File: config.mk
export PLATFORM = asap7
export DESIGN_NAME = lcd_bus_driver
export DESIGN_NICKNAME = d
export VERILOG_FILES = /design/src/rtl/lcd_pkg.sv /design/src/rtl/lcd_delay_counter.sv /design/src/rtl/lcd_bus_driver.sv
export SDC_FILE = /design/constraint.sdc
export NUM_CORES = 1
export LEC_CHECK = 0
export ABC_AREA = 1
export BUFFER_PORTS_ARGS = -buffer_cell BUFx2_ASAP7_75t_R
export CELL_PAD_IN_SITES_DETAIL_PLACEMENT = 0
export CELL_PAD_IN_SITES_GLOBAL_PLACEMENT = 1
export CORE_MARGIN = 1.5
export CORE_UTILIZATION = 43
export CORNER = WC
export DETAILED_ROUTE_END_ITERATION = 10
export PLACE_DENSITY_LB_ADDON = 0.1
export SYNTH_ARGS = -nofsm -noshare
export SYNTH_HDL_FRONTEND = slang
export SYNTH_SLANG_ARGS = --single-unit
File: constraint.sdc
# times in ps, capacitances in fF
create_clock -name clk -period 578 [get_ports clk]
set_input_delay 115.6 -clock clk [delete_from_list [all_inputs] [get_ports clk]]
set_output_delay 115.6 -clock clk [all_outputs]
set_load 5 [all_outputs]
File: src/rtl/lcd_pkg.sv
// Shared types and constants for the HD44780 write-only bus driver.
package lcd_pkg;

  typedef enum logic [2:0] {
    IDLE  = 3'd0,
    SETUP = 3'd1,
    PULSE = 3'd2,
    HOLD  = 3'd3,
    EXEC  = 3'd4
  } lcd_state_e;

  localparam logic [7:0] LCD_CMD_CLEAR   = 8'h01;
  localparam logic [7:0] LCD_CMD_HOME    = 8'h02;
  localparam int         LCD_CTRL_RS_BIT = 0;

  // Clear display and return home (0x02/0x03) need the long execution wait.
  function automatic logic lcd_is_long(input logic rs, input logic [7:0] data);
    return !rs && ((data == LCD_CMD_CLEAR) || (data[7:1] == LCD_CMD_HOME[7:1]));
  endfunction

endpackage

File: src/rtl/lcd_delay_counter.sv
// Loadable down-counter that stops at zero; times every phase of the write cycle.
module lcd_delay_counter #(
  parameter int WIDTH = 8
) (
  input  logic             clk,
  input  logic             rst_n,
  input  logic             load,
  input  logic [WIDTH-1:0] load_val,
  output logic [WIDTH-1:0] count,
  output logic             zero
);

  always_ff @(posedge clk or negedge rst_n) begin
    if (!rst_n)
      count <= '0;
    else if (load)
      count <= load_val;
    else if (count != '0)
      count <= count - WIDTH'(1);
  end

  assign zero = (count == '0);

endmodule

File: src/rtl/lcd_bus_driver.sv
// Turns a software enable edge into one timed HD44780 write plus execution wait,
// with a single-entry pending buffer for a command arriving while busy.
module lcd_bus_driver
  import lcd_pkg::*;
#(
  parameter int SETUP_CYCLES     = 2,
  parameter int PULSE_CYCLES     = 12,
  parameter int HOLD_CYCLES      = 2,
  parameter int EXEC_CYCLES      = 1850,
  parameter int LONG_EXEC_CYCLES = 76000
) (
  input  logic       clk,
  input  logic       rst_n,
  input  logic [7:0] lcd_data,
  input  logic [1:0] lcd_ctrl,
  input  logic       lcd_enable,
  output logic [7:0] lcd_db,
  output logic       lcd_rs,
  output logic       lcd_rw,
  output logic       lcd_e,
  output logic       busy,
  output logic       done,
  output logic       overrun
);

  localparam int CW = $clog2(LONG_EXEC_CYCLES + 1);
  localparam logic [CW-1:0] SETUP_LOAD = CW'(SETUP_CYCLES - 1);
  localparam logic [CW-1:0] PULSE_LOAD = CW'(PULSE_CYCLES - 1);
  localparam logic [CW-1:0] HOLD_LOAD  = CW'(HOLD_CYCLES - 1);
  localparam logic [CW-1:0] EXEC_LOAD  = CW'(EXEC_CYCLES - 1);
  localparam logic [CW-1:0] LONG_LOAD  = CW'(LONG_EXEC_CYCLES - 1);

  lcd_state_e    state, next_state;
  logic          en_q, req;
  logic [8:0]    req_cmd;
  logic          pend_valid, pend_valid_nxt;
  logic [8:0]    pend_cmd, pend_cmd_nxt;
  logic          cur_long;
  logic          load;
  logic [CW-1:0] load_val, cnt;
  logic          cnt_zero, next_cnt_zero;
  logic          launch, req_used, overrun_set;
  logic [8:0]    launch_cmd;
  logic          ctrl_unused;

  assign ctrl_unused = lcd_ctrl[1];
  assign req         = lcd_enable & ~en_q;
  assign req_cmd     = {lcd_ctrl[LCD_CTRL_RS_BIT], lcd_data};
  assign lcd_rw      = 1'b0;

  lcd_delay_counter #(.WIDTH(CW)) u_delay (
    .clk      (clk),
    .rst_n    (rst_n),
    .load     (load),
    .load_val (load_val),
    .count    (cnt),
    .zero     (cnt_zero)
  );

  // A request arriving on the final EXEC cycle with nothing pending is launched
  // directly, so it can never be parked in the buffer while the FSM goes idle.
  always_comb begin
    next_state     = state;
    load           = 1'b0;
    load_val       = '0;
    launch         = 1'b0;
    launch_cmd     = req_cmd;
    req_used       = 1'b0;
    pend_valid_nxt = pend_valid;
    pend_cmd_nxt   = pend_cmd;
    overrun_set    = 1'b0;

    case (state)
      IDLE: begin
        if (req) begin
          launch   = 1'b1;
          req_used = 1'b1;
        end
      end
      SETUP: begin
        if (cnt_zero) begin
          next_state = PULSE;
          load       = 1'b1;
          load_val   = PULSE_LOAD;
        end
      end
      PULSE: begin
        if (cnt_zero) begin
          next_state = HOLD;
          load       = 1'b1;
          load_val   = HOLD_LOAD;
        end
      end
      HOLD: begin
        if (cnt_zero) begin
          next_state = EXEC;
          load       = 1'b1;
          load_val   = cur_long ? LONG_LOAD : EXEC_LOAD;
        end
      end
      EXEC: begin
        if (cnt_zero) begin
          if (pend_valid) begin
            launch         = 1'b1;
            launch_cmd     = pend_cmd;
            pend_valid_nxt = 1'b0;
          end else if (req) begin
            launch   = 1'b1;
            req_used = 1'b1;
          end else begin
            next_state = IDLE;
          end
        end
      end
      default: next_state = IDLE;
    endcase

    if (launch) begin
      next_state = SETUP;
      load       = 1'b1;
      load_val   = SETUP_LOAD;
    end

    if (req && !req_used) begin
      if (!pend_valid_nxt) begin
        pend_valid_nxt = 1'b1;
        pend_cmd_nxt   = req_cmd;
      end else begin
        overrun_set = 1'b1;
      end
    end

    next_cnt_zero = load ? (load_val == '0) : (cnt <= CW'(1));
  end

  // Outputs are registered from the next-state view so they line up with the state.
  always_ff @(posedge clk or negedge rst_n) begin
    if (!rst_n) begin
      state      <= IDLE;
      en_q       <= 1'b1;
      pend_valid <= 1'b0;
      pend_cmd   <= '0;
      cur_long   <= 1'b0;
      lcd_db     <= '0;
      lcd_rs     <= 1'b0;
      lcd_e      <= 1'b0;
      busy       <= 1'b0;
      done       <= 1'b0;
      overrun    <= 1'b0;
    end else begin
      state      <= next_state;
      en_q       <= lcd_enable;
      pend_valid <= pend_valid_nxt;
      pend_cmd   <= pend_cmd_nxt;
      if (launch) begin
        lcd_rs   <= launch_cmd[8];
        lcd_db   <= launch_cmd[7:0];
        cur_long <= lcd_is_long(launch_cmd[8], launch_cmd[7:0]);
      end
      lcd_e   <= (next_state == PULSE);
      busy    <= (next_state != IDLE);
      done    <= (next_state == EXEC) && next_cnt_zero;
      overrun <= overrun | overrun_set;
    end
  end

endmodule
==> metrics, run 1 <==
status=completed; worst setup path startpoint=u_delay.count[5]; gr usage total=5.42%; Starting Density=43.8%; post-synth top area share=between 40% and 50%; share of layout cells above drive strength 1=between 10% and 20%; Post-synth ARST share=100%; routability cong.=0.524; Slew @ Worst Pin=156 ps; clk root buf=BUFx2; PD cells=~6400 nW/um^2; unrepaired setup endpoints after global routing=false; final period utilization=between 90% and 100%; Critical Path AT=604 ps; Netlist cell types=37; Compound-Gate Fraction of Synth Area=20.2%; # DRC=0; Util after Layout=50.8%; Worst Slack Setup Final=slightly above 30 ps; largest family of logic cells by synthesized area=simple AND/OR/NAND/NOR gates; part of the Yosys area used for sequential elements=about 43%; hold_ws=29.0 ps; Main synth FF type=DFFASRHQNx1; Mapped Cells=290; main area contributors after synthesis=DFFASRHQNx1, NOR2x1, AO21x1; Yosys warning count=1; Min-Delay Path Class=input pin to flop; num rows=35; worst-skew pair later-pin latency=between 80 and 90 ps; total wire length=673 um; Critical Path RT=635 ps; first-pass GRT wire length=1140 um; reg2reg end=pend_cmd[1]; clk sinks=45; drt pass-1 iters=2; Worst Setup EP=pend_cmd[1]; cts bufs inserted=5; R2R depth=9; Simple-Gate Fraction of Synth Area=27.0%; per-cell routed wire length=1.54 um; starting DRC count in detailed routing=46; placed wire-length estimate=523 um; Hold Fails Final Rpt=0; Clock Pin Slew Worst Setup and Hold Paths=64 ps; R2R Setup Slk=31 ps; Die Area=159 um^2; total gr overflow=0; pins over their slew limit=0; Max clock buf depth=2; Final setup viols=0; Worst Skew=8.65 ps; xor-xnor portion of the synthesized cell area=1.62%; # fillers=a little over 500; nets@finish=379; core box area=90.3 um^2; largest net degree at the start of global routing=25; min Tclk post-route=547 ps; CTS tree=built; worst reg2reg path startpoint=u_delay.count[5]; Post-CTS Hold Buffers=0; CP startpoint kind=flop; via count=between 2,000 and 3,000; Tot Pwr=0.295 mW; peak supply drop=between 2 and 2.5 mV; synthesized-area fraction occupied by adder cells=0%; Worst slew margin=between 50% and 60%; vias per cell=about 5.8; htree depth=2; pre-CTS setup slack=-13.5 ps; Mapped Area=about 40 um^2; DIE WIDTH=12.6 um; Yosys reg bits=45; Worst Setup End Kind=flop; crit path max fanout=18; Crit Path Category=flop to flop; P&R area growth vs syn=15.9%; vias in the first global route=2,419; fmax=1830 MHz; MaxCap Viol Count=0; # diodes=0; io pins=27; dpl cells=428; Port Buffers=24; chip height=12.6 um; Finished Layout Cells=437; Mean Syn Cell Area=between 0.1 and 0.15 um^2; Post-DRT Antenna Nets=0; LEAKAGE=between 400 and 500 nW; Yosys top cell by area=DFFASRHQNx1
[logic make-up (layout without fill, tap and decap cells)]
logic type      after synthesis  count (layout)
compound gates               77              77
buf+inv                      54              87
xor+xnor                      4               4
other cells                   2              46
simple gates                108             108
flops                        45              45
[synth_stat cells (2+ instances only)]
library cell,n
DFFASRHQNx1,45
INVx1,42
NOR2x1,38
AO21x1,37
NAND2x1,31
OAI21x1,20
AOI21x1,15
AND2x2,7
NAND2x2,6
OR3x1,6
AND3x1,5
BUFx2,4
NAND3x1,3
NOR2x2,3
XOR2x2,3
AOI211x1,2
BUFx6f,2
OA21x2,2
[layout by cell type (no fill, tap or decap), types with 4 or more instances in the layout]
cell type / synthesis / routed
AND2x2: 7 / 7
AND3x1: 5 / 5
AO21x1: 37 / 37
AOI21x1: 15 / 15
BUFx2: 4 / 36
DFFASRHQNx1: 45 / 45
INVx1: 42 / 42
NAND2x1: 31 / 31
NAND2x2: 6 / 6
NOR2x1: 38 / 37
NOR2x2: 3 / 4
OAI21x1: 20 / 20
OR3x1: 6 / 6
TIEHIx1: 1 / 45
[registers in the layout, summed over array words and instances (netlist names)]
name           count
done               1
busy               1
state              3
u_delay.count     17
pend_cmd           9
lcd_db             8
lcd_rs             1
pend_valid         1
cur_long           1
lcd_e              1
overrun            1
en_q               1
[cell type report]
type | count | area, um^2 | share of cell area, %
repair buffers | 33 | 2.49 | 5.44
flip-flops and latches | 45 | 17.1 | 37.2
well taps | 70 | 2.04 | 4.45
inverters | 46 | 2.16 | 4.70
multi-input cells | 189 | 19.4 | 42.3
clock inverters | 2 | 0.146 | 0.318
clock buffers | 6 | 0.569 | 1.24
tie cells | 46 | 2.01 | 4.39
[routing by layer]
metal | wire length (um) | vias to the layer above | track usage (%) | part of all wire, %
M7 | 0 | - | 0 | 0
M6 | 0 | 0 | 0 | 0
M5 | 15 | 0 | 1.26 | 2.2
M4 | 42 | 21 | 1.82 | 6.2
M3 | 353 | 86 | 11.8 | 52
M2 | 261 | 1413 | 11.4 | 39
M1 | - | 1025 | - | -
[report_power, final]
part	internal (mW)	total, mW	switching, mW
Combinational	0.0622	0.148	0.0859
Clock	0.0139	0.0374	0.0235
Sequential	0.0922	0.109	0.0171
[stage by stage]
step,instance area (um^2),setup TNS [ps]
4_1_cts,45.7,0
6_report,45.9,0
2_1_floorplan,41.5,0
3_5_place_dp,45.0,-48.6
5_1_grt,45.9,0
3_3_place_gp,45.0,-6.84
[worst max-delay path, cell delays in order (launching register included)]
cell and delay (ps):
DFFASRHQNx1 130, NAND2x2 32, NOR2x1 41, NAND2x2 41, NOR2x2 38, NAND3x2 27, BUFx2 54, OAI21x1 34
NOR2x2 71, AO21x1 48
[timing repair]
action                                  CTS  global route
setup buffers                             0             1
gates cloned                              0             0
pin swaps                                 0             1
endpoints found under the setup margin   11             1
gates resized for setup                   1             0
[worst min-delay path by stage]
| stage | startpoint | end | slack, ps | cells past startpoint |
|---|---|---|---|---|
| 5_1_grt | lcd_enable | en_q | 17 | 1 |
| 3_3_place_gp | overrun | overrun | 102 | 2 |
| 2_1_floorplan | rst_n | en_q | 73 | 0 |
| 4_1_cts | lcd_enable | en_q | 23 | 1 |
| 6_report | lcd_enable | en_q | 29 | 1 |
| 3_5_place_dp | lcd_db[0] | lcd_db[0] | 103 | 2 |
(Power assumes the default switching activity.)
==> run 2, diff against run 1 <==
SYNTH_HIERARCHICAL = 1   (was default)
SYNTH_MINIMUM_KEEP_SIZE = 0   (was default)
==> run 2 against run 1 <==
Against the previous run: via count up 21%; first-iteration DRC count down 2.2%; worst setup slack worse by 12 ps; flip-flop and latch count unchanged; power up 17%; sequential power about the same; register-to-register slack worse by 12 ps; worst hold slack worse by 9.5 ps; critical endpoint is now u_delay/count[15].
==> metrics, run 2 <==
status=completed; nets@finish=472 (+25%); Final setup viols=0 (unchanged); Critical Path RT=657 ps (+23 ps); Die Area=178 um^2 (+12%); min-delay src=lcd_enable; # diodes=0 (unchanged); R2R Setup Slk=19 ps (-12 ps); Worst path max stage delay=113 ps (-17 ps); placed wire-length estimate=674 um (+29%); slowest CP cell=DFFASRHQNx1; gr usage total=6.15% (+0.73 points); Combinational Power Share=56.9% (+6.6 points); io pins=27 (unchanged); DIE WIDTH=13.3 um (+6.0%); clk root buf=BUFx2; starting DRC count in detailed routing=45 (-2.2%); Routed M2 length=339 um (+30%); DP Area=53.7 um^2 (+19%); Mapped Area=46.0 um^2 (+16%); Critical Path AT=639 ps (+35 ps); WL M3=444 um (+26%); Worst Skew=11.6 ps (+2.94 ps); Register Area=17.1 um^2 (unchanged); Post-CTS Hold Buffers=0 (unchanged); Yosys warning count=33 (+32); power share of the clock group=10.9% (-1.8 points); final period utilization=96.8% (+2.1 points); Starting Density=44.6% (+0.83 points); drt pass-1 iters=3 (+1); Yosys top cell by area=DFFASRHQNx1; Total Neg Setup Slack=0 ps (unchanged); Top reg by flops=u_delay/count; Crit Path Category=flop to flop; Netlist cell types=35 (-5.4%); Slew @ Worst Pin=226 ps (+70.2 ps); vias in the first global route=2,973 (+23%); pre-CTS setup slack=-7.15 ps (+6.32 ps); vias per cell=5.75 (-1.3%); Post-DRT Antenna Nets=0 (unchanged); Yosys reg bits=45 (unchanged); share of layout cells above drive strength 1=25.7% (+5.8 points); Max clock buf depth=2 (unchanged); # fillers=634 (+25%); switching pwr=0.155 mW (+23%); Port Buffers=24 (unchanged); first-pass GRT wire length=1420 um (+25%); post-synth top area share=37.1% (-6.0 points); per-cell routed wire length=1.59 um (+3.0%); worst reg2reg path startpoint=u_delay/count[7]; chip height=13.3 um (+6.0%); total wire length=847 um (+26%); htree depth=2 (unchanged); post-route cell area=54.5 um^2 (+19%); pins over their slew limit=0 (unchanged); Clock Pin Slew Worst Setup and Hold Paths=68 ps (+4 ps); Post-synth ARST share=100% (unchanged); most frequent cells in the layout=BUFx2, NAND2x1, INVx1; commonest non-fill, non-tap cell in the layout=BUFx2; Finished Layout Cells=534 (+22%); largest net degree at the start of global routing=32 (+28%); PD cells=6340 nW/um^2 (-1.5%); max FFs per register=17 (unchanged); sequential fraction of design power=32.2% (-4.9 points); main area contributors after synthesis=DFFASRHQNx1, NAND2x1, NOR2x1; CP startpoint kind=flop; crit path max fanout=10 (-8); Worst Setup End Kind=flop; total gr overflow=0 (unchanged); peak supply drop=2.54 mV (+24%); min Tclk post-route=559 ps (+12.3 ps); clk sinks=45 (unchanged); area of the multi-input gates=24.7 um^2 (+28%); P_int=0.190 mW (+13%); core box area=103 um^2 (+14%); worst setup path startpoint=u_delay/count[7]; part of the Yosys area used for sequential elements=37.1% (-6.0 points); CP cell instances=NAND2x1, NOR2x2, NAND2x2, NOR3x1, AND3x2, NAND3x2, NAND2x2, INVx4, NAND2x2, INVx4, AND4x2, BUFx2, AOI21x1; Worst slew margin=29.2% (-22 points); via count=3,069 (+21%); P&R area growth vs syn=18.4%; dpl cells=525 (+23%); CTS tree=built; biggest regs=u_delay/count x17, pend_cmd x9, lcd_db x8; Mean Syn Cell Area=0.131 um^2 (-4.0%); MaxCap Viol Count=0 (unchanged); num rows=37 (+5.7%); cts bufs inserted=5 (unchanged); Mapped Cells=351 (+21%); Min-Delay Path Class=input pin to flop; M4 WL=41 um (-2.4%); LEAKAGE=534 nW (+21%); Worst Slack Setup Final=18.7 ps (-12.3 ps); hold_ws=19.5 ps (-9.48 ps); switching part of the total=44.9% (+2.0 points); fmax=1790 MHz (-2.2%); Hold Fails Final Rpt=0 (unchanged); worst-skew pair later-pin latency=86 ps (+4 ps); most frequent cell after synthesis=NAND2x1; Main synth FF type=DFFASRHQNx1; Post-synth top cells=NAND2x1, INVx1, DFFASRHQNx1; routability cong.=0.532 (+1.6%); # DRC=0 (unchanged); CP dominant cell by count=NAND2x2
## run 2: area by class of cell
cell class              instances  area share (%)
multi-input cells             236            45.4
flip-flops and latches         45            31.3
repair buffers                 67            9.26
inverters                      55            4.87
well taps                      74            3.96
tie cells                      49            3.93
clock buffers                   7            1.12
clock inverters                 1           0.134
## run 2: critical path: cells and delay by family, from the launching register on
family,cells,cell delay [ps]
DFF,1,113
AOI/OAI and AO/OA,1,22
buffers and inverters,3,96
and+or+nand+nor,9,315
## run 2: path summary, 6_finish.rpt
check | end | cells after the start
setup / recovery | u_delay/count[15] | 13
min in group asynchronous | pend_cmd[1] | 1
hold reg to reg | pend_cmd[4] | 1
setup reg to reg | u_delay/count[15] | 13
hold / removal | en_q | 1
max in group asynchronous | u_delay/count[11] | 2
## run 2: metal layers
metal,vias to the layer above,part of all wire [%],track usage [%]
M3,81,52,13.2
M2,1711,40,13.2
M6,0,0,0
M7,-,0,0
M5,0,2.6,1.73
M1,1256,-,-
M4,21,4.8,1.69
## run 2: kinds of logic (layout without fill, tap and decap cells)
group | after synthesis | count (layout) | share of synthesized area, %
AOI/OAI and AO/OA | 71 | 71 | 16.6
buffers and inverters | 67 | 130 | 9.45
DFF | 45 | 45 | 37.1
other | 3 | 49 | 0.285
and+or+nand+nor | 165 | 165 | 36.5
## run 2: power groups by stage
stage	combinational [mW]	clock [mW]	sequential [mW]
finish	0.197	0.0375	0.111
CTS	0.197	0.0383	0.112
floorplan	0.143	0	0.120
global placement	0.196	0	0.113
detailed placement	0.196	0	0.114
global route	0.209	0.0408	0.113
## run 2: stage by stage
stage	util, %	total power, mW
2_1_floorplan	-	0.262
3_3_place_gp	52.1	0.310
3_5_place_dp	52.1	0.310
4_1_cts	52.8	0.347
5_1_grt	52.9	0.362
6_report	52.9	0.345
## run 2: what timing repair did
action,4_1_cts,5_1_grt
setup buffers,0,1
pin swaps,0,1
resized for setup,2,3
setup endpoints to repair,16,15
==> run 3, diff against run 2 <==
CTS_BUF_LIST = BUFx4_ASAP7_75t_R   (was default)
==> run 3 against run 2 <==
Against the previous run: clock skew down 4.2 ps; worst hold slack improved by 9.3 ps; critical endpoint unchanged; sequential share of layout area down 0.075 points; flip-flop and latch count unchanged; register-to-register slack better by 3 ps; first-iteration DRC count fell by 13%; utilization rose by 0.13 points; fmax grew 0.56%; design area grew 0.24%; non-clock buffer count unchanged; via count is 0.36% lower; worst setup slack improved by 3.1 ps; largest cell class unchanged; largest power group unchanged.
==> metrics, run 3 (same netlist as run 2, synthesis figures left out) <==
P&R area growth vs syn=18.7%; Top reg by flops=u_delay/count; Slew @ Worst Pin=228 ps (+1.14 ps); min Tclk post-route=556 ps (-3.11 ps); peak supply drop=2.71 mV (+7.0%); Worst path max stage delay=106 ps (-7 ps); clk root buf=BUFx4; Final setup viols=0 (unchanged); unrepaired setup endpoints after global routing=false; Crit Path Category=flop to flop; total gr overflow=0 (unchanged); worst setup path startpoint=u_delay/count[7]; Die Area=178 um^2 (unchanged); Worst Skew=7.35 ps (-4.24 ps); CP startpoint kind=flop; routability cong.=0.532 (unchanged); Max clock buf depth=2 (unchanged); # DRC=0 (unchanged); most frequent cells in the layout=BUFx2, NAND2x1, INVx1; Worst Setup End Kind=flop; per-cell routed wire length=1.58 um (-0.35%); Post-CTS Hold Buffers=0 (unchanged); Post-DRT Antenna Nets=0 (unchanged); # diodes=0 (unchanged); chip height=13.3 um (unchanged); area of the multi-input gates=24.8 um^2 (+0.35%); cts bufs inserted=5 (unchanged); largest net degree at the start of global routing=32 (unchanged); MaxCap Viol Count=0 (unchanged); Hold Fails Final Rpt=0 (unchanged); drt pass-1 iters=3 (unchanged); share of layout cells above drive strength 1=25.4% (-0.22 points); nets@finish=472 (unchanged); DP Area=53.7 um^2 (unchanged); total wire length=844 um (-0.35%); switching pwr=0.155 mW (about the same); crit path max fanout=10 (unchanged); Starting Density=44.6% (unchanged); via count=3,058 (-0.36%); worst-skew pair later-pin latency=84 ps (-2 ps); slowest CP cell=DFFASRHQNx1; Min-Delay Path Class=input pin to flop; final period utilization=96.2% (-0.54 points); vias per cell=5.73 (-0.36%); Clock Pin Slew Worst Setup and Hold Paths=42 ps (-26 ps); vias in the first global route=2,966 (-0.24%); clk sinks=45 (unchanged); status=completed; min-delay src=lcd_enable; LEAKAGE=536 nW (+0.40%); core box area=103 um^2 (unchanged); CTS tree=built; commonest non-fill, non-tap cell in the layout=BUFx2; first-pass GRT wire length=1420 um (about the same); # fillers=636 (+0.32%); Critical Path RT=654 ps (-4 ps); max FFs per register=17 (unchanged); Combinational Power Share=56.6% (-0.3 points); gr usage total=6.15% (about the same); htree depth=2 (unchanged); num rows=37 (unchanged); placed wire-length estimate=674 um (unchanged); CP cell instances=NAND2x1, NOR2x2, NAND2x2, NOR3x1, AND3x4, NAND3x2, NAND2x2, INVx4, NAND2x2, INVx4, AND4x2, BUFx2, AOI21x1; CP dominant cell by count=NAND2x2; PD cells=6370 nW/um^2 (+0.42%); post-route cell area=54.6 um^2 (+0.24%); Port Buffers=24 (unchanged); sequential fraction of design power=32.0% (-0.2 points); starting DRC count in detailed routing=39 (-13%); Register Area=17.1 um^2 (unchanged); biggest regs=u_delay/count x17, pend_cmd x9, lcd_db x8; hold_ws=28.8 ps (+9.29 ps); Worst slew margin=28.9% (-0.36 points); io pins=27 (unchanged); Critical Path AT=632 ps (-7 ps); power share of the clock group=11.3% (+0.4 points); P_int=0.192 mW (+1.2%); switching part of the total=44.6% (-0.30 points); pins over their slew limit=0 (unchanged); worst reg2reg path startpoint=u_delay/count[7]; DIE WIDTH=13.3 um (unchanged); fmax=1800 MHz (+0.56%)
-- run 3: worst max-delay path, delay by kind of cell (launching register included) --
| kind | cells | cell delay (ps) |
|---|---|---|
| flip-flops | 1 | 106 |
| AND/OR/NAND/NOR | 9 | 317 |
| AO/OA/AOI/OAI | 1 | 22 |
| buffers and inverters | 3 | 96 |
-- run 3: metal layers --
metal | wire length (um) | global-route usage (%)
M7 | 0 | 0
M6 | 0 | 0
M5 | 22 | 1.73
M4 | 43 | 1.69
M3 | 446 | 13.2
M2 | 331 | 13.1
-- run 3: stage by stage --
stage / setup WS, ps / util (%) / std cells / setup TNS, ps / total power [mW]
after CTS: 16.3 / 52.8 / 533 / 0 / 0.350
after floorplan: -34.3 / - / 397 / -438 / 0.262
after global routing: 0.379 / 53.0 / 534 / 0 / 0.365
final: 21.8 / 53.0 / 534 / 0 / 0.348
after global placement: -0.814 / 52.1 / 525 / -0.814 / 0.310
after detailed placement: -7.15 / 52.1 / 525 / -12.3 / 0.310
-- run 3: final cells by class --
type / count / area share (%)
sequential: 45 / 31.2
clock inverter: 2 / 0.240
tie: 49 / 3.92
multi-input combinational: 236 / 45.5
clock buffer: 6 / 1.12
tap: 74 / 3.95
inverter: 55 / 4.86
timing repair buffer: 67 / 9.21
-- run 3: power groups by stage --
stage                     Sequential [mW]  Clock (mW)  Combinational (mW)
final                               0.111      0.0395               0.197
after global routing                0.113      0.0433               0.209
after CTS                           0.112      0.0406               0.197
after detailed placement            0.114           0               0.196
after global placement              0.113           0               0.196
after floorplan                     0.120           0               0.143
-- run 3: path summary, 6_finish.rpt --
path                                          end  slack, ps  cells past startpoint
worst max-delay path            u_delay/count[15]         22                     13
worst min-delay path                         en_q         29                      1
worst max register to register  u_delay/count[15]         22                     13
worst min register to register        pend_cmd[4]         80                      1
max in group asynchronous       u_delay/count[11]        368                      2
min in group asynchronous             pend_cmd[1]         67                      1
-- run 3: repair_timing --
action                                  CTS  global route
pin swaps                                 0             1
endpoints found under the setup margin   16            14
gates resized for setup                   1             3
setup buffers                             0             1
